### src/rtl/fight_pkg.sv
// Shared action codes, button bit positions and sequencer state encoding for the
// fighting-game input front end.
package fight_pkg;

    localparam int ACT_W = 3;

    localparam logic [ACT_W-1:0] ACT_NONE   = 3'b000;
    localparam logic [ACT_W-1:0] ACT_LEFT   = 3'b001;
    localparam logic [ACT_W-1:0] ACT_RIGHT  = 3'b010;
    localparam logic [ACT_W-1:0] ACT_ATTACK = 3'b011;
    localparam logic [ACT_W-1:0] ACT_DEFEND = 3'b100;

    localparam int BTN_LEFT   = 0;
    localparam int BTN_RIGHT  = 1;
    localparam int BTN_ATTACK = 2;
    localparam int BTN_DEFEND = 3;

    typedef enum logic [1:0] {
        ST_IDLE    = 2'd0,
        ST_COLLECT = 2'd1,
        ST_FIRE    = 2'd2
    } seq_state_t;

endpackage

### src/rtl/button_debouncer.sv
// One raw button: 2-flop synchroniser, stability counter, debounced level and a
// registered one-cycle pulse on each debounced rising edge.
module button_debouncer #(
    parameter int DEBOUNCE_CYCLES = 4
) (
    input  logic clk,
    input  logic resetGame,
    input  logic btn,
    output logic rise
);

    localparam int CW = (DEBOUNCE_CYCLES > 1) ? $clog2(DEBOUNCE_CYCLES) : 1;

    logic          sync_p0;
    logic          sync_p1;
    logic          level;
    logic [CW-1:0] cnt;

    always_ff @(posedge clk) begin
        if (resetGame) begin
            sync_p0 <= 1'b0;
            sync_p1 <= 1'b0;
            level   <= 1'b0;
            cnt     <= '0;
            rise    <= 1'b0;
        end else begin
            sync_p0 <= btn;
            sync_p1 <= sync_p0;
            rise    <= 1'b0;
            // The level flips on the DEBOUNCE_CYCLES-th consecutive disagreeing sample.
            if (sync_p1 == level) begin
                cnt <= '0;
            end else if (cnt == CW'(DEBOUNCE_CYCLES - 1)) begin
                level <= sync_p1;
                cnt   <= '0;
                rise  <= sync_p1;
            end else begin
                cnt <= cnt + 1'b1;
            end
        end
    end

endmodule

### src/rtl/action_sequencer.sv
// Debounces both players' buttons, latches one action per player per round and
// fires a single actionEnable strobe. Round timeout is enabled by ACTION_SEQ_TIMEOUT_EN.
module action_sequencer
    import fight_pkg::*;
#(
    parameter int DEBOUNCE_CYCLES = 4,
    parameter int ROUND_CYCLES    = 16
) (
    input  logic             clk,
    input  logic             resetGame,
    input  logic [3:0]       btn1,
    input  logic [3:0]       btn2,
    input  logic             gameOver,
    output logic [ACT_W-1:0] action1,
    output logic [ACT_W-1:0] action2,
    output logic             actionEnable,
    output logic             pending1,
    output logic             pending2
);

    logic [3:0]       rise1;
    logic [3:0]       rise2;
    logic [ACT_W-1:0] code1;
    logic [ACT_W-1:0] code2;
    logic [ACT_W-1:0] slot1;
    logic [ACT_W-1:0] slot2;
    logic             cap1;
    logic             cap2;
    logic             timeout;
    seq_state_t       state;
    seq_state_t       state_nx;

    function automatic logic [ACT_W-1:0] encode_press(input logic [3:0] r);
        logic [ACT_W-1:0] code;
        code = ACT_NONE;
        if (r[BTN_ATTACK])      code = ACT_ATTACK;
        else if (r[BTN_DEFEND]) code = ACT_DEFEND;
        else if (r[BTN_LEFT])   code = ACT_LEFT;
        else if (r[BTN_RIGHT])  code = ACT_RIGHT;
        return code;
    endfunction

    for (genvar i = 0; i < 4; i++) begin : g_btn
        button_debouncer #(.DEBOUNCE_CYCLES(DEBOUNCE_CYCLES)) u_db1 (
            .clk       (clk),
            .resetGame (resetGame),
            .btn       (btn1[i]),
            .rise      (rise1[i])
        );
        button_debouncer #(.DEBOUNCE_CYCLES(DEBOUNCE_CYCLES)) u_db2 (
            .clk       (clk),
            .resetGame (resetGame),
            .btn       (btn2[i]),
            .rise      (rise2[i])
        );
    end

    always_comb begin
        code1 = encode_press(rise1);
        code2 = encode_press(rise2);
        // A slot being cleared by FIRE counts as empty so a same-cycle press survives.
        cap1  = !gameOver && (code1 != ACT_NONE) && (!pending1 || state == ST_FIRE);
        cap2  = !gameOver && (code2 != ACT_NONE) && (!pending2 || state == ST_FIRE);

        state_nx = state;
        case (state)
            ST_IDLE:    if (cap1 || cap2) state_nx = ST_COLLECT;
            ST_COLLECT: if ((pending1 && pending2) || timeout) state_nx = ST_FIRE;
            ST_FIRE:    state_nx = (cap1 || cap2) ? ST_COLLECT : ST_IDLE;
            default:    state_nx = ST_IDLE;
        endcase
        if (gameOver) state_nx = ST_IDLE;
    end

`ifdef ACTION_SEQ_TIMEOUT_EN
    localparam int TW = $clog2(ROUND_CYCLES);

    logic [TW-1:0] timer;

    always_ff @(posedge clk) begin
        if (resetGame || state != ST_COLLECT || state_nx != ST_COLLECT) begin
            timer <= '0;
        end else begin
            timer <= timer + 1'b1;
        end
    end

    assign timeout = (state == ST_COLLECT) && (timer == TW'(ROUND_CYCLES - 1));
`else
    assign timeout = 1'b0;
`endif

    always_ff @(posedge clk) begin
        if (resetGame || gameOver) begin
            slot1    <= ACT_NONE;
            pending1 <= 1'b0;
        end else if (cap1) begin
            slot1    <= code1;
            pending1 <= 1'b1;
        end else if (state == ST_FIRE) begin
            slot1    <= ACT_NONE;
            pending1 <= 1'b0;
        end
    end

    always_ff @(posedge clk) begin
        if (resetGame || gameOver) begin
            slot2    <= ACT_NONE;
            pending2 <= 1'b0;
        end else if (cap2) begin
            slot2    <= code2;
            pending2 <= 1'b1;
        end else if (state == ST_FIRE) begin
            slot2    <= ACT_NONE;
            pending2 <= 1'b0;
        end
    end

    // Outputs are registered on entry to FIRE so codes and strobe appear together.
    always_ff @(posedge clk) begin
        if (resetGame) begin
            state        <= ST_IDLE;
            actionEnable <= 1'b0;
            action1      <= ACT_NONE;
            action2      <= ACT_NONE;
        end else begin
            state        <= state_nx;
            actionEnable <= (state_nx == ST_FIRE);
            if (state_nx == ST_FIRE) begin
                action1 <= slot1;
                action2 <= slot2;
            end
        end
    end

endmodule
### config.mk
export PLATFORM = asap7
export DESIGN_NAME = action_sequencer
export DESIGN_NICKNAME = d
export VERILOG_FILES = /design/src/rtl/fight_pkg.sv /design/src/rtl/button_debouncer.sv /design/src/rtl/action_sequencer.sv
export SDC_FILE = /design/constraint.sdc
export NUM_CORES = 1
export LEC_CHECK = 0
export BUFFER_PORTS_ARGS = -buffer_cell BUFx2_ASAP7_75t_R
export CORE_MARGIN = 2
export CORE_UTILIZATION = 44
export CORNER = TC
export DETAILED_ROUTE_END_ITERATION = 6
export HOLD_SLACK_MARGIN = 5.0
export PLACE_DENSITY = 0.71
export SLEW_MARGIN = 0
export SYNTH_ARGS = -nofsm -noshare
export SYNTH_HDL_FRONTEND = slang
export SYNTH_SLANG_ARGS = --single-unit
### constraint.sdc
# times in ps, capacitances in fF
create_clock -name clk -period 235 [get_ports clk]
set_input_delay 11.75 -clock clk [delete_from_list [all_inputs] [get_ports clk]]
set_output_delay 11.75 -clock clk [all_outputs]
set_load 1 [all_outputs]
==> results.txt, run 1 <==
----------------------------------------------------
[Yosys]
  Share of Yosys cell area claimed by the top area cell type ... 0.526
  Cell types with the largest area share after synthesis ... DFFHQNx1_ASAP7_75t_R, XOR2x2_ASAP7_75t_R, NOR2x1_ASAP7_75t_R
  Most numerous cell types in the synthesized netlist ... DFFHQNx1_ASAP7_75t_R, INVx1_ASAP7_75t_R, NOR2x1_ASAP7_75t_R, NAND2x1_ASAP7_75t_R
  Post-synthesis cell count ... around 240
  Post-synth ARST share ... 0
  Leading cell type by number of instances after synthesis ... DFFHQNx1_ASAP7_75t_R
  #FFs+latches synth ... between 60 and 70
  Library cells used by synthesis ... 30
  Leading register cell type out of synthesis ... DFFHQNx1_ASAP7_75t_R
  Library cell with the largest summed area after synthesis ... DFFHQNx1_ASAP7_75t_R
  Post-synth net total ... 250
  Mean instance size in the synthesized netlist ... 0.149 um^2
  Share of the yosys chip area belonging to registers ... 0.526
  Warning count from the yosys run ... 1
  Synthesized area ... ~36 um^2

[Clock tree]
  TritonCTS clock tree ... done
  Clock sink count ... 64
  CTS Buf Count ... 9
  Total number of H-tree levels ... 3
  Bufs on Longest Clock Path ... 2
  Skew-Pair Late Insertion Delay ... ~62 ps
  Worst-path clk slew ... between 30 and 40 ps
  Root buffer cell ... BUFx2_ASAP7_75t_R
  Post-cts repair resize count ... 0

[STA]
  Final-report setup violation count ... 0
  Slew Limit Headroom ... 0.758
  Maximum clock frequency ... approximately 4600 MHz
  Max Slew Vio Count ... 0
  Setup TNS ... 0 ps
  Final Hold Viols ... 0
  Period utilization ... 0.935
  Unrepaired setup endpoints after global routing ... false
  Hold Slack ... roughly 10 ps
  Minimum clock period after layout ... 220 ps
  Skew final ... approximately 5.9 ps
  Slew of the pin with the lowest slew margin ... 77.4 ps

[Placed design]
  Final weighted congestion in routability-driven placement ... 0.550
  IO Port Bufs ... 19
  Dpl cells ... about 320
  Detailed placer's ending HPWL ... between 300 and 400 um

[Layout]
  Reg area ... approximately 19 um^2
  Share of the core filled with cells in the final layout ... 0.557
  Layout cell share with drive strength beyond 1 ... 0.410
  Relative area change from synthesis to final layout ... 20.8%
  Non-Filler Instances ... 364
  Fin nets ... between 300 and 400
  Layout fillers ... roughly 380
  Inserted Diodes ... 0
  Area occupied by multi-input gates ... approximately 15 um^2

[Die]
  Top-Level Pins ... 20
  Core Footprint ... 77.0 um^2
  Die outline width ... 13.0 um
  Die extent in y ... 13.0 um
  Initial Utilization ... 0.461
  Die area ... between 150 and 200 um^2
  Standard-cell row count ... 32

[Route]
  Remaining number of nets flagged by the antenna check after routing ... 0
  Wire length on M2 ... just over 200 um
  Uppermost layer routed ... M5
  Violation count after the first detailed-route iteration ... between 70 and 80
  Number of vias per cell ... 5.75
  First-pass iteration count of the detailed router ... 3
  DRC violations left ... 0
  M3 Routed Length ... about 230 um
  Routed wire per std cell ... around 1.4 um
  Total length of routed M4 wires ... between 40 and 50 um
  Number of vias in the routed layout ... around 2,100
  Total wirelength of the detailed-routed design ... between 400 and 500 um

[Power and ir drop]
  Part of the total power dissipated in the clock network ... 0.456
  Switching Power ... roughly 0.13 mW
  Power Total ... 0.656 mW
  Switching Fraction ... 0.205
  Combinational Power Share ... 0.045
  Leak pwr ... about 40 nW
  Part of the power in registers ... 0.500
  Pwr Density ... between 15,000 and 20,000 nW/um^2
  Internal power ... 0.522 mW
  Peak supply drop ... between 3 and 4 mV

[Worst setup path]
  Kind of end point of the critical path ... flip-flop
  Crit Path Max Fanout ... 5
  Data required time of the worst path ... 285 ps
  Type of the worst setup path ... reg2reg
  Endpoint of the most critical register-to-register path ... slot2[0]
  Critical path destination ... slot2[0]
  Worst setup path startpoint ... g_btn[0].u_db2.rise
  Cell depth of the worst flop-to-flop path ... 5
  Arrival time of the worst setup path ... 270 ps
  Category of the worst setup path launch point ... flip-flop
  Slack of the worst reg-to-reg path ... ~15 ps
  Critical R2R Launch ... g_btn[0].u_db2.rise

[Min path]
  Min-delay worst type ... in2reg
  Depth of the worst hold-timing path ... 4

[Global routing]
  Via count of the first global-routing pass ... 2,010
  Maximum number of pins on one net before global-route repair ... 24
  Congestion Overflow GR ... 0
  Global-route wire length before repair ... about 860 um
  Tot GR Track Use ... 0.0392

[Status]
  Run status ... finished clean

[Run]
  Max-cap violations ... 0

----------------------------------------------------
## cell usage in the layout (no fill, tap or decap), types with 2 or more instances in the layout
| cell type | Yosys | layout |
|---|---|---|
| AO221x1_ASAP7_75t_R | 2 | 2 |
| DFFHQNx1_ASAP7_75t_R | 64 | 64 |
| NOR2x1_ASAP7_75t_R | 21 | 21 |
| OA21x2_ASAP7_75t_R | 5 | 5 |
| AOI21x1_ASAP7_75t_R | 3 | 3 |
| AND2x2_ASAP7_75t_R | 10 | 10 |
| AND4x1_ASAP7_75t_R | 2 | 2 |
| AND3x1_ASAP7_75t_R | 16 | 16 |
| BUFx24_ASAP7_75t_R | 0 | 2 |
| INVx3_ASAP7_75t_R | 1 | 2 |
| OA211x2_ASAP7_75t_R | 15 | 15 |
| OR4x1_ASAP7_75t_R | 2 | 2 |
| BUFx2_ASAP7_75t_R | 5 | 59 |
| XOR2x2_ASAP7_75t_R | 16 | 16 |
| BUFx10_ASAP7_75t_R | 0 | 3 |
| OR5x1_ASAP7_75t_R | 8 | 8 |
| BUFx3_ASAP7_75t_R | 1 | 3 |
| NAND2x1_ASAP7_75t_R | 18 | 18 |
| INVx2_ASAP7_75t_R | 3 | 3 |
| AND5x1_ASAP7_75t_R | 4 | 4 |
| AO21x1_ASAP7_75t_R | 6 | 6 |
| INVx1_ASAP7_75t_R | 26 | 26 |
## layout make-up
class | instances | area share
clock buffers | 15 | 0.0517
clock inverters | 1 | 0.00170
inverters | 31 | 0.0347
multi-input cells | 136 | 0.341
flip-flops and latches | 64 | 0.435
well taps | 64 | 0.0435
repair buffers | 53 | 0.0928
## worst min path at each step
stage	start	to	slack [ps]
after floorplan	btn1[0]	g_btn[0].u_db1.sync_p0	18
after global placement	btn1[3]	g_btn[3].u_db1.sync_p0	34
after detailed placement	btn1[2]	g_btn[2].u_db1.sync_p0	35
after CTS	btn1[0]	g_btn[0].u_db1.sync_p0	10
after global routing	btn1[0]	g_btn[0].u_db1.sync_p0	6
final	resetGame	g_btn[1].u_db2.sync_p1	10
## stage by stage
| stage | setup slack [ps] | area [um^2] |
|---|---|---|
| 2_1_floorplan | 31.0 | 35.5 |
| 3_3_place_gp | 35.2 | 38.4 |
| 3_5_place_dp | 33.5 | 38.4 |
| 4_1_cts | 16.0 | 42.9 |
| 5_1_grt | 8.20 | 42.9 |
| 6_report | 15.3 | 42.9 |
## kinds of logic (layout without fill, tap and decap cells)
| group | count (synthesis) | in the layout | share of synthesized area |
|---|---|---|---|
| AND/OR/NAND/NOR | 85 | 85 | 0.228 |
| flip-flops | 64 | 64 | 0.526 |
| buffers and inverters | 39 | 100 | 0.0628 |
| AO/OA/AOI/OAI | 35 | 35 | 0.112 |
| XOR/XNOR | 16 | 16 | 0.0723 |
## worst max-delay path, stage by stage, from the launching register on
cell                  delay [ps]
DFFHQNx1_ASAP7_75t_R          65
AND4x1_ASAP7_75t_R            47
NOR2x1_ASAP7_75t_R            27
AO221x1_ASAP7_75t_R           37
AOI21x1_ASAP7_75t_R           12
BUFx2_ASAP7_75t_R             19
## sequential cells by signal, indices dropped and copies added (netlist names)
name                 cells
state                    1
g_btn.u_db1.sync_p0      4
g_btn.u_db2.sync_p1      4
actionEnable             1
g_btn.u_db2.cnt          8
pending1                 1
g_btn.u_db1.level        4
pending2                 1
action1                  3
g_btn.u_db1.rise         4
slot1                    3
g_btn.u_db1.sync_p1      4
action2                  3
g_btn.u_db2.rise         4
g_btn.u_db2.level        4
g_btn.u_db1.cnt          8
slot2                    3
g_btn.u_db2.sync_p0      4
## repair_timing
action,in CTS,in global routing
setup buffers,0,0
hold endpoints to repair,31,0
hold buffers,30,0
## routing by layer
| metal | vias up | track usage |
|---|---|---|
| M5 | 0 | 0.0183 |
| M6 | 0 | 0 |
| M7 | - | 0 |
| M4 | 15 | 0.0207 |
| M2 | 1089 | 0.0794 |
| M1 | 915 | - |
| M3 | 74 | 0.0743 |
## power groups by stage
stage	clock network, mW	logic, mW	registers [mW]
final	0.299	0.0293	0.328
after global routing	0.314	0.0308	0.328
after CTS	0.302	0.0291	0.328
after detailed placement	0	0.0211	0.342
after global placement	0	0.0209	0.342
after floorplan	0	0.0177	0.342
Note: power is estimated with default switching activity, not from simulation.
==> inputs of run 2 (changes only) <==
--- a/config.mk
+++ b/config.mk
@@ -5,6 +5,7 @@
 export SDC_FILE = /design/constraint.sdc
 export NUM_CORES = 1
 export LEC_CHECK = 0
+export ABC_AREA = 1
 export BUFFER_PORTS_ARGS = -buffer_cell BUFx2_ASAP7_75t_R
 export CORE_MARGIN = 2
 export CORE_UTILIZATION = 44
==> results.txt, run 2 <==
----------------------------------------------------
[Global routing]
  Tot GR Track Use ... 0.0371 (was 0.0392)
  Maximum number of pins on one net before global-route repair ... 43 (was 24)
  Congestion Overflow GR ... 0 (unchanged)
  Global-route wire length before repair ... 821 um (was 860 um)
  Via count of the first global-routing pass ... 1,991 (was 2,010)

[STA]
  Slew Limit Headroom ... 0.727 (was 0.758)
  Skew final ... 6.58 ps (was 5.89 ps)
  Worst Slack Setup Final ... 30.0 ps (was 15.3 ps)
  Final-report setup violation count ... 0 (unchanged)
  Max Slew Vio Count ... 0 (unchanged)
  Unrepaired setup endpoints after global routing ... false (unchanged)
  Final Hold Viols ... 0 (unchanged)
  Minimum clock period after layout ... 205 ps (was 220 ps)
  Slew of the pin with the lowest slew margin ... 87.3 ps (was 77.4 ps)
  Setup TNS ... 0 ps (unchanged)
  Maximum clock frequency ... 4880 MHz (was 4550 MHz)
  Period utilization ... 0.872 (was 0.935)

[Clock tree]
  TritonCTS clock tree ... done (unchanged)
  Root buffer cell ... BUFx2_ASAP7_75t_R (unchanged)
  CTS Buf Count ... 9 (unchanged)
  Total number of H-tree levels ... 3 (unchanged)
  Skew-Pair Late Insertion Delay ... 63 ps (was 62 ps)
  Worst-path clk slew ... 37 ps (was 35 ps)
  Post-cts repair resize count ... 0 (unchanged)
  Clock sink count ... 64 (unchanged)
  Bufs on Longest Clock Path ... 2 (unchanged)

[Layout]
  Layout cell share with drive strength beyond 1 ... 0.318 (was 0.410)
  Fin nets ... 324 (was 306)
  Non-Filler Instances ... 382 (was 364)
  Cell area after layout ... 42.6 um^2 (was 42.9 um^2)
  Largest registers ranked by flip-flop count ... g_btn.u_db1.cnt x8, g_btn.u_db2.cnt x8 (unchanged)
  Layout fillers ... 382 (was 376)
  Leading cell types in the layout, fill and taps excluded ... DFFHQNx1_ASAP7_75t_R, BUFx2_ASAP7_75t_R, INVx1_ASAP7_75t_R, NAND2x1_ASAP7_75t_R (was DFFHQNx1_ASAP7_75t_R, BUFx2_ASAP7_75t_R, INVx1_ASAP7_75t_R, NOR2x1_ASAP7_75t_R, NAND2x1_ASAP7_75t_R)
  Relative area change from synthesis to final layout ... 18.5% (was 20.8%)
  Inserted Diodes ... 0 (unchanged)
  Leading cell type in the layout, fill and taps excluded ... DFFHQNx1_ASAP7_75t_R (unchanged)

[Yosys]
  Post-synth net total ... 268 (was 250)
  Library cells used by synthesis ... 24 (was 30)
  Xor-xnor portion of the synthesized cell area ... 0.0357 (was 0.0723)
  Post-synthesis cell count ... 257 (was 239)
  Most numerous cell types in the synthesized netlist ... DFFHQNx1_ASAP7_75t_R, INVx1_ASAP7_75t_R, NAND2x1_ASAP7_75t_R, AOI21x1_ASAP7_75t_R, NOR2x1_ASAP7_75t_R (was DFFHQNx1_ASAP7_75t_R, INVx1_ASAP7_75t_R, NOR2x1_ASAP7_75t_R, NAND2x1_ASAP7_75t_R)
  Share of Yosys cell area claimed by the top area cell type ... 0.519 (was 0.526)
  Cell types with the largest area share after synthesis ... DFFHQNx1_ASAP7_75t_R, NAND2x1_ASAP7_75t_R, AOI21x1_ASAP7_75t_R (was DFFHQNx1_ASAP7_75t_R, XOR2x2_ASAP7_75t_R, NOR2x1_ASAP7_75t_R)
  #FFs+latches synth ... 64 (unchanged)
  Synthesized area ... 36.0 um^2 (was 35.5 um^2)
  Fraction of the mapped netlist area in compound gates ... 0.143 (was 0.112)
  Mean instance size in the synthesized netlist ... 0.140 um^2 (was 0.149 um^2)
  Library cell with the largest summed area after synthesis ... DFFHQNx1_ASAP7_75t_R (unchanged)
  Post-synth ARST share ... 0 (unchanged)
  Dominant combinational cell family by area after synthesis ... simple AND/OR/NAND/NOR gates (unchanged)
  Leading cell type by number of instances after synthesis ... DFFHQNx1_ASAP7_75t_R (unchanged)
  Warning count from the yosys run ... 1 (unchanged)
  Leading register cell type out of synthesis ... DFFHQNx1_ASAP7_75t_R (unchanged)
  Share of the yosys chip area belonging to registers ... 0.519 (was 0.526)
  Synthesized-area fraction occupied by adder cells ... 0 (unchanged)
  Post-synthesis simple-gate area fraction ... 0.230 (was 0.228)

[Worst setup path]
  Category of the worst setup path launch point ... flip-flop (unchanged)
  Logic depth of the worst path, buffers included ... 6 (was 5)
  Kind of end point of the critical path ... flip-flop (unchanged)
  Critical-path top delay cell ... DFFHQNx1_ASAP7_75t_R (unchanged)
  CP dominant cell by count ... NOR2x1_ASAP7_75t_R
  CP Cell Sequence ... INVx2 > NOR2x2 > NOR2x1 > NOR2x1 > OAI21x1 > AOI21x1 (was AND4x1 > NOR2x1 > AO221x1 > AOI21x1 > BUFx2)
  Crit Path Max Fanout ... 4 (was 5)
  Worst path max stage delay ... 75 ps (was 65 ps)
  Crit path buf inv count ... 1 (unchanged)
  Cell depth of the worst flop-to-flop path ... 6 (was 5)
  Data required time of the worst path ... 286 ps (was 285 ps)
  Arrival time of the worst setup path ... 256 ps (was 270 ps)
  Type of the worst setup path ... reg2reg (unchanged)
  Crit path max-delay family ... flip-flops (was simple AND/OR/NAND/NOR gates)

[Min path]
  Min-delay worst type ... in2reg (unchanged)
  Depth of the worst hold-timing path ... 5 (was 4)

[Run]
  Max-cap violations ... 0 (unchanged)

[Power and ir drop]
  Leak pwr ... 36.6 nW (was 39.0 nW)
  Peak supply drop ... 3.09 mV (was 3.42 mV)
  Pwr Density ... 13,600 nW/um^2 (was 15,300 nW/um^2)

[Route]
  Routed wire per std cell ... 1.21 um (was 1.37 um)
  Number of vias per cell ... 5.29 (was 5.75)
  Remaining number of nets flagged by the antenna check after routing ... 0 (unchanged)
  Total wirelength of the detailed-routed design ... 462 um (was 497 um)
  Number of vias in the routed layout ... 2,022 (was 2,093)
  Violation count after the first detailed-route iteration ... 23 (was 74)
  DRC violations left ... 0 (unchanged)
  First-pass iteration count of the detailed router ... 2 (was 3)

[Status]
  Run status ... finished clean (unchanged)

[Die]
  Top-Level Pins ... 20 (unchanged)
  Die extent in y ... 13.0 um (about the same)
  Die area ... 170 um^2 (was 169 um^2)
  Die outline width ... 13.0 um (about the same)
  Initial Utilization ... 0.464 (was 0.461)
  Core Footprint ... 77.4 um^2 (was 77.0 um^2)
  Standard-cell row count ... 32 (unchanged)

[Placed design]
  Final weighted congestion in routability-driven placement ... 0.512 (was 0.550)
  IO Port Bufs ... 19 (unchanged)
  Worst slack, placed ... 31.2 ps (was 33.5 ps)
  Dpl cells ... 336 (was 318)
  Detailed placer's ending HPWL ... 326 um (was 334 um)
  Placed cell area ... 38.8 um^2 (was 38.4 um^2)

----------------------------------------------------
[run 2: cell count changes after synthesis, moves of 4 or more]
cell	change
OA211x2_ASAP7_75t_R	-11
AOI21x1_ASAP7_75t_R	+18
OAI21x1_ASAP7_75t_R	+10
AND4x1_ASAP7_75t_R	+8
INVx1_ASAP7_75t_R	+14
NAND2x1_ASAP7_75t_R	+11
AND3x1_ASAP7_75t_R	-4
XOR2x2_ASAP7_75t_R	-8
OR5x1_ASAP7_75t_R	-8
[run 2: cell type report]
| type | count | area, um^2 | share of cell area |
|---|---|---|---|
| clock inverter | 5 | 0.452 | 0.0106 |
| sequential | 64 | 18.7 | 0.438 |
| timing repair buffer | 51 | 3.81 | 0.0893 |
| clock buffer | 11 | 1.17 | 0.0274 |
| inverter | 43 | 1.95 | 0.0458 |
| multi-input combinational | 144 | 14.7 | 0.345 |
| tap | 64 | 1.87 | 0.0438 |
[run 2: through the flow]
step	hold slack, ps	power [mW]	util
after floorplan	18.8	0.360	-
after global placement	35.6	0.365	0.501
after detailed placement	35.7	0.365	0.501
after CTS	9.03	0.583	0.550
after global routing	5.71	0.596	0.550
final	12.1	0.579	0.550
[run 2: repair_timing]
action,CTS,global route
hold endpoints to repair,26,0
setup buffers,0,0
hold buffers,30,0
[run 2: cell families after synthesis]
| kind of cell | Yosys count |
|---|---|
| xor gates and xnor gates | 8 |
| and+or+nand+nor | 90 |
| buffers and inverters | 49 |
| AOI/OAI and AO/OA | 46 |
| DFF | 64 |
[run 2: metal layers]
layer / track usage / wire, um / vias up
M6: 0 / 0 / 0
M4: 0.0227 / 41 / 12
M7: 0 / 0 / -
M1: - / - / 933
M5: 0.0121 / 10 / 0
M3: 0.0700 / 210 / 48
M2: 0.0770 / 200 / 1029
[run 2: path summary, 6_finish.rpt]
kind,from,endpoint,slack [ps]
worst min-delay path,btn2[3],g_btn[3].u_db2.sync_p0,12
worst min register to register,g_btn[3].u_db1.sync_p0,g_btn[3].u_db1.sync_p1,45
worst max-delay path,state[0],slot2[1],30
worst max register to register,state[0],slot2[1],30
[run 2: where the power goes]
part / leakage (nW) / switching (mW) / total [mW] / internal [mW]
sequential: 14.1 / 0.00323 / 0.327 / 0.324
combinational: 20.5 / 0.0150 / 0.0317 / 0.0167
clock: 1.94 / 0.124 / 0.220 / 0.0960
total: 36.6 / 0.143 / 0.579 / 0.436
[run 2: tightest hold or removal path: stages]
cell and delay, ps:
BUFx2_ASAP7_75t_R 15, BUFx2_ASAP7_75t_R 17, BUFx2_ASAP7_75t_R 17, AND2x2_ASAP7_75t_R 18
BUFx2_ASAP7_75t_R 17
==> inputs of run 3 (changes only) <==
--- a/config.mk
+++ b/config.mk
@@ -13,6 +13,7 @@
 export DETAILED_ROUTE_END_ITERATION = 6
 export HOLD_SLACK_MARGIN = 5.0
 export PLACE_DENSITY = 0.71
+export SKIP_LAST_GASP = 1
 export SLEW_MARGIN = 0
 export SYNTH_ARGS = -nofsm -noshare
 export SYNTH_HDL_FRONTEND = slang
==> constraint.sdc (replaced) <==
# times in ps, capacitances in fF
create_clock -name clk -period 200 [get_ports clk]
set_input_delay 10 -clock clk [delete_from_list [all_inputs] [get_ports clk]]
set_output_delay 10 -clock clk [all_outputs]
set_load 1 [all_outputs]
==> results.txt, run 3 (synthesized netlist as in run 2, its figures left out) <==
----------------------------------------------------
[Global routing]
  M3 Track Usage GR ... 0.0667 (was 0.0700)
  Global route hottest layer ... M2 (unchanged)
  Maximum number of pins on one net before global-route repair ... 37 (was 43)
  GR M2 Demand/Resource ... 0.0841 (was 0.0770)
  Via count of the first global-routing pass ... 1,998 (was 1,991)
  Congestion Overflow GR ... 0 (unchanged)
  M4 usage ... 0.0211 (was 0.0227)
  Tot GR Track Use ... 0.0378 (was 0.0371)
  Global-route wire length before repair ... 849 um (was 821 um)

[Worst setup path]
  Cell depth of the worst flop-to-flop path ... 6 (unchanged)
  Type of the worst setup path ... reg2reg (unchanged)
  Worst setup path startpoint ... actionEnable (was state[0])
  Slack of the worst reg-to-reg path ... 8 ps (was 30 ps)
  Arrival time of the worst setup path ... 238 ps (was 256 ps)
  Data required time of the worst path ... 247 ps (was 286 ps)
  Kind of end point of the critical path ... flip-flop (unchanged)
  Critical path destination ... slot1[1] (was slot2[1])
  Critical R2R Launch ... actionEnable (was state[0])
  Endpoint of the most critical register-to-register path ... slot1[1] (was slot2[1])
  Crit Path Max Fanout ... 3 (was 4)
  Category of the worst setup path launch point ... flip-flop (unchanged)

[Clock tree]
  CTS Buf Count ... 9 (unchanged)
  Worst-path clk slew ... 35 ps (was 37 ps)
  Bufs on Longest Clock Path ... 2 (unchanged)
  TritonCTS clock tree ... done (unchanged)
  Skew-Pair Late Insertion Delay ... 63 ps (about the same)
  Root buffer cell ... BUFx2_ASAP7_75t_R (unchanged)
  Clock sink count ... 64 (unchanged)
  Total number of H-tree levels ... 3 (unchanged)

[Layout]
  Largest registers ranked by flip-flop count ... g_btn.u_db1.cnt x8, g_btn.u_db2.cnt x8 (unchanged)
  Relative area change from synthesis to final layout ... 20.9% (was 18.5%)
  Fin nets ... 329 (was 324)
  Layout fillers ... 378 (was 382)
  Reg area ... 18.7 um^2 (unchanged)
  Area occupied by multi-input gates ... 14.8 um^2 (was 14.7 um^2)
  Leading cell types in the layout, fill and taps excluded ... DFFHQNx1_ASAP7_75t_R, BUFx2_ASAP7_75t_R, INVx1_ASAP7_75t_R, NAND2x1_ASAP7_75t_R (unchanged)
  Inserted Diodes ... 0 (unchanged)
  Leading cell type in the layout, fill and taps excluded ... DFFHQNx1_ASAP7_75t_R (unchanged)
  Layout cell share with drive strength beyond 1 ... 0.331 (was 0.318)

[Run]
  Max-cap violations ... 0 (unchanged)

[STA]
  Slew of the pin with the lowest slew margin ... 85.0 ps (was 87.3 ps)
  Final Hold Viols ... 0 (unchanged)
  Period utilization ... 0.958 (was 0.872)
  Final-report setup violation count ... 0 (unchanged)
  Max Slew Vio Count ... 0 (unchanged)
  Hold Slack ... 10.4 ps (was 12.1 ps)
  Minimum clock period after layout ... 192 ps (was 205 ps)
  Skew final ... 6.37 ps (was 6.58 ps)
  Slew Limit Headroom ... 0.734 (was 0.727)
  Maximum clock frequency ... 5220 MHz (was 4880 MHz)

[Route]
  Number of vias per cell ... 5.41 (was 5.29)
  Remaining number of nets flagged by the antenna check after routing ... 0 (unchanged)
  Total wirelength of the detailed-routed design ... 473 um (was 462 um)
  DRC violations left ... 0 (unchanged)
  Routed wire per std cell ... 1.22 um (was 1.21 um)
  First-pass iteration count of the detailed router ... 2 (unchanged)
  Number of vias in the routed layout ... 2,093 (was 2,022)
  Violation count after the first detailed-route iteration ... 65 (was 23)

[Die]
  Die extent in y ... 13.0 um (unchanged)
  Top-Level Pins ... 20 (unchanged)
  Die area ... 170 um^2 (unchanged)
  Initial Utilization ... 0.464 (unchanged)
  Die outline width ... 13.0 um (unchanged)
  Core Footprint ... 77.4 um^2 (unchanged)
  Standard-cell row count ... 32 (unchanged)

[Status]
  Run status ... finished clean (unchanged)

[Power and ir drop]
  Power Total ... 0.733 mW (was 0.579 mW)
  Leak pwr ... 38.3 nW (was 36.6 nW)
  Peak supply drop ... 5.20 mV (was 3.09 mV)
  Pwr Density ... 16,800 nW/um^2 (was 13,600 nW/um^2)

[Placed design]
  IO Port Bufs ... 19 (unchanged)
  Detailed placer's ending HPWL ... 335 um (was 326 um)
  Final weighted congestion in routability-driven placement ... 0.535 (was 0.512)

[Min path]
  Min-delay worst type ... in2reg (unchanged)

----------------------------------------------------
[run 3: critical path: stages, from the launching register on]
cell                  delay (ps)
DFFHQNx1_ASAP7_75t_R          73
INVx2_ASAP7_75t_R             19
NAND2x2_ASAP7_75t_R           18
AOI21x1_ASAP7_75t_R           15
AOI21x1_ASAP7_75t_R           24
NAND2x1_ASAP7_75t_R           14
AOI21x1_ASAP7_75t_R           13
[run 3: metrics by stage]
stage,util,area (um^2),cells,worst slack (ps),setup TNS [ps]
after floorplan,-,36.0,257,4.95,0
after global placement,0.506,39.2,340,16.0,0
after detailed placement,0.506,39.2,340,12.8,0
after CTS,0.559,43.3,385,6.77,0
after global routing,0.562,43.5,387,-0.0622,-0.0622
final,0.562,43.5,387,8.40,0
[run 3: what timing repair did]
item                                   in CTS  in global routing
endpoints found under the hold margin      34                  1
hold buffers                               29                  1
resized for setup                           0                  1
setup endpoints to repair                   0                  1
setup buffers                               0                  1
[run 3: power by group]
group / internal, mW / switching [mW]
Clock: 0.163 / 0.148
Combinational: 0.0200 / 0.0177
Sequential: 0.380 / 0.00373
[run 3: how the worst min path moves through the flow]
stage / from / end / cells after the start
finish: resetGame / actionEnable / 5
detailed placement: btn1[0] / g_btn[0].u_db1.sync_p0 / 2
floorplan: btn1[0] / g_btn[0].u_db1.sync_p0 / 1
global route: btn2[2] / g_btn[2].u_db2.sync_p0 / 5
global placement: btn2[1] / g_btn[1].u_db2.sync_p0 / 2
CTS: btn2[3] / g_btn[3].u_db2.sync_p0 / 5
[run 3: final cells by class]
cell class              count  share of cell area
well taps                  64              0.0429
flip-flops and latches     64               0.429
clock buffers              12              0.0379
clock inverters             4             0.00805
multi-input cells         144               0.340
repair buffers             56              0.0976
inverters                  43              0.0449
[run 3: routing by layer]
| layer | wire length [um] | vias to the layer above |
|---|---|---|
| M1 | - | 943 |
| M2 | 210 | 1089 |
| M3 | 208 | 49 |
| M4 | 42 | 12 |
| M5 | 10 | 0 |
| M6 | 0 | 0 |
| M7 | 0 | - |
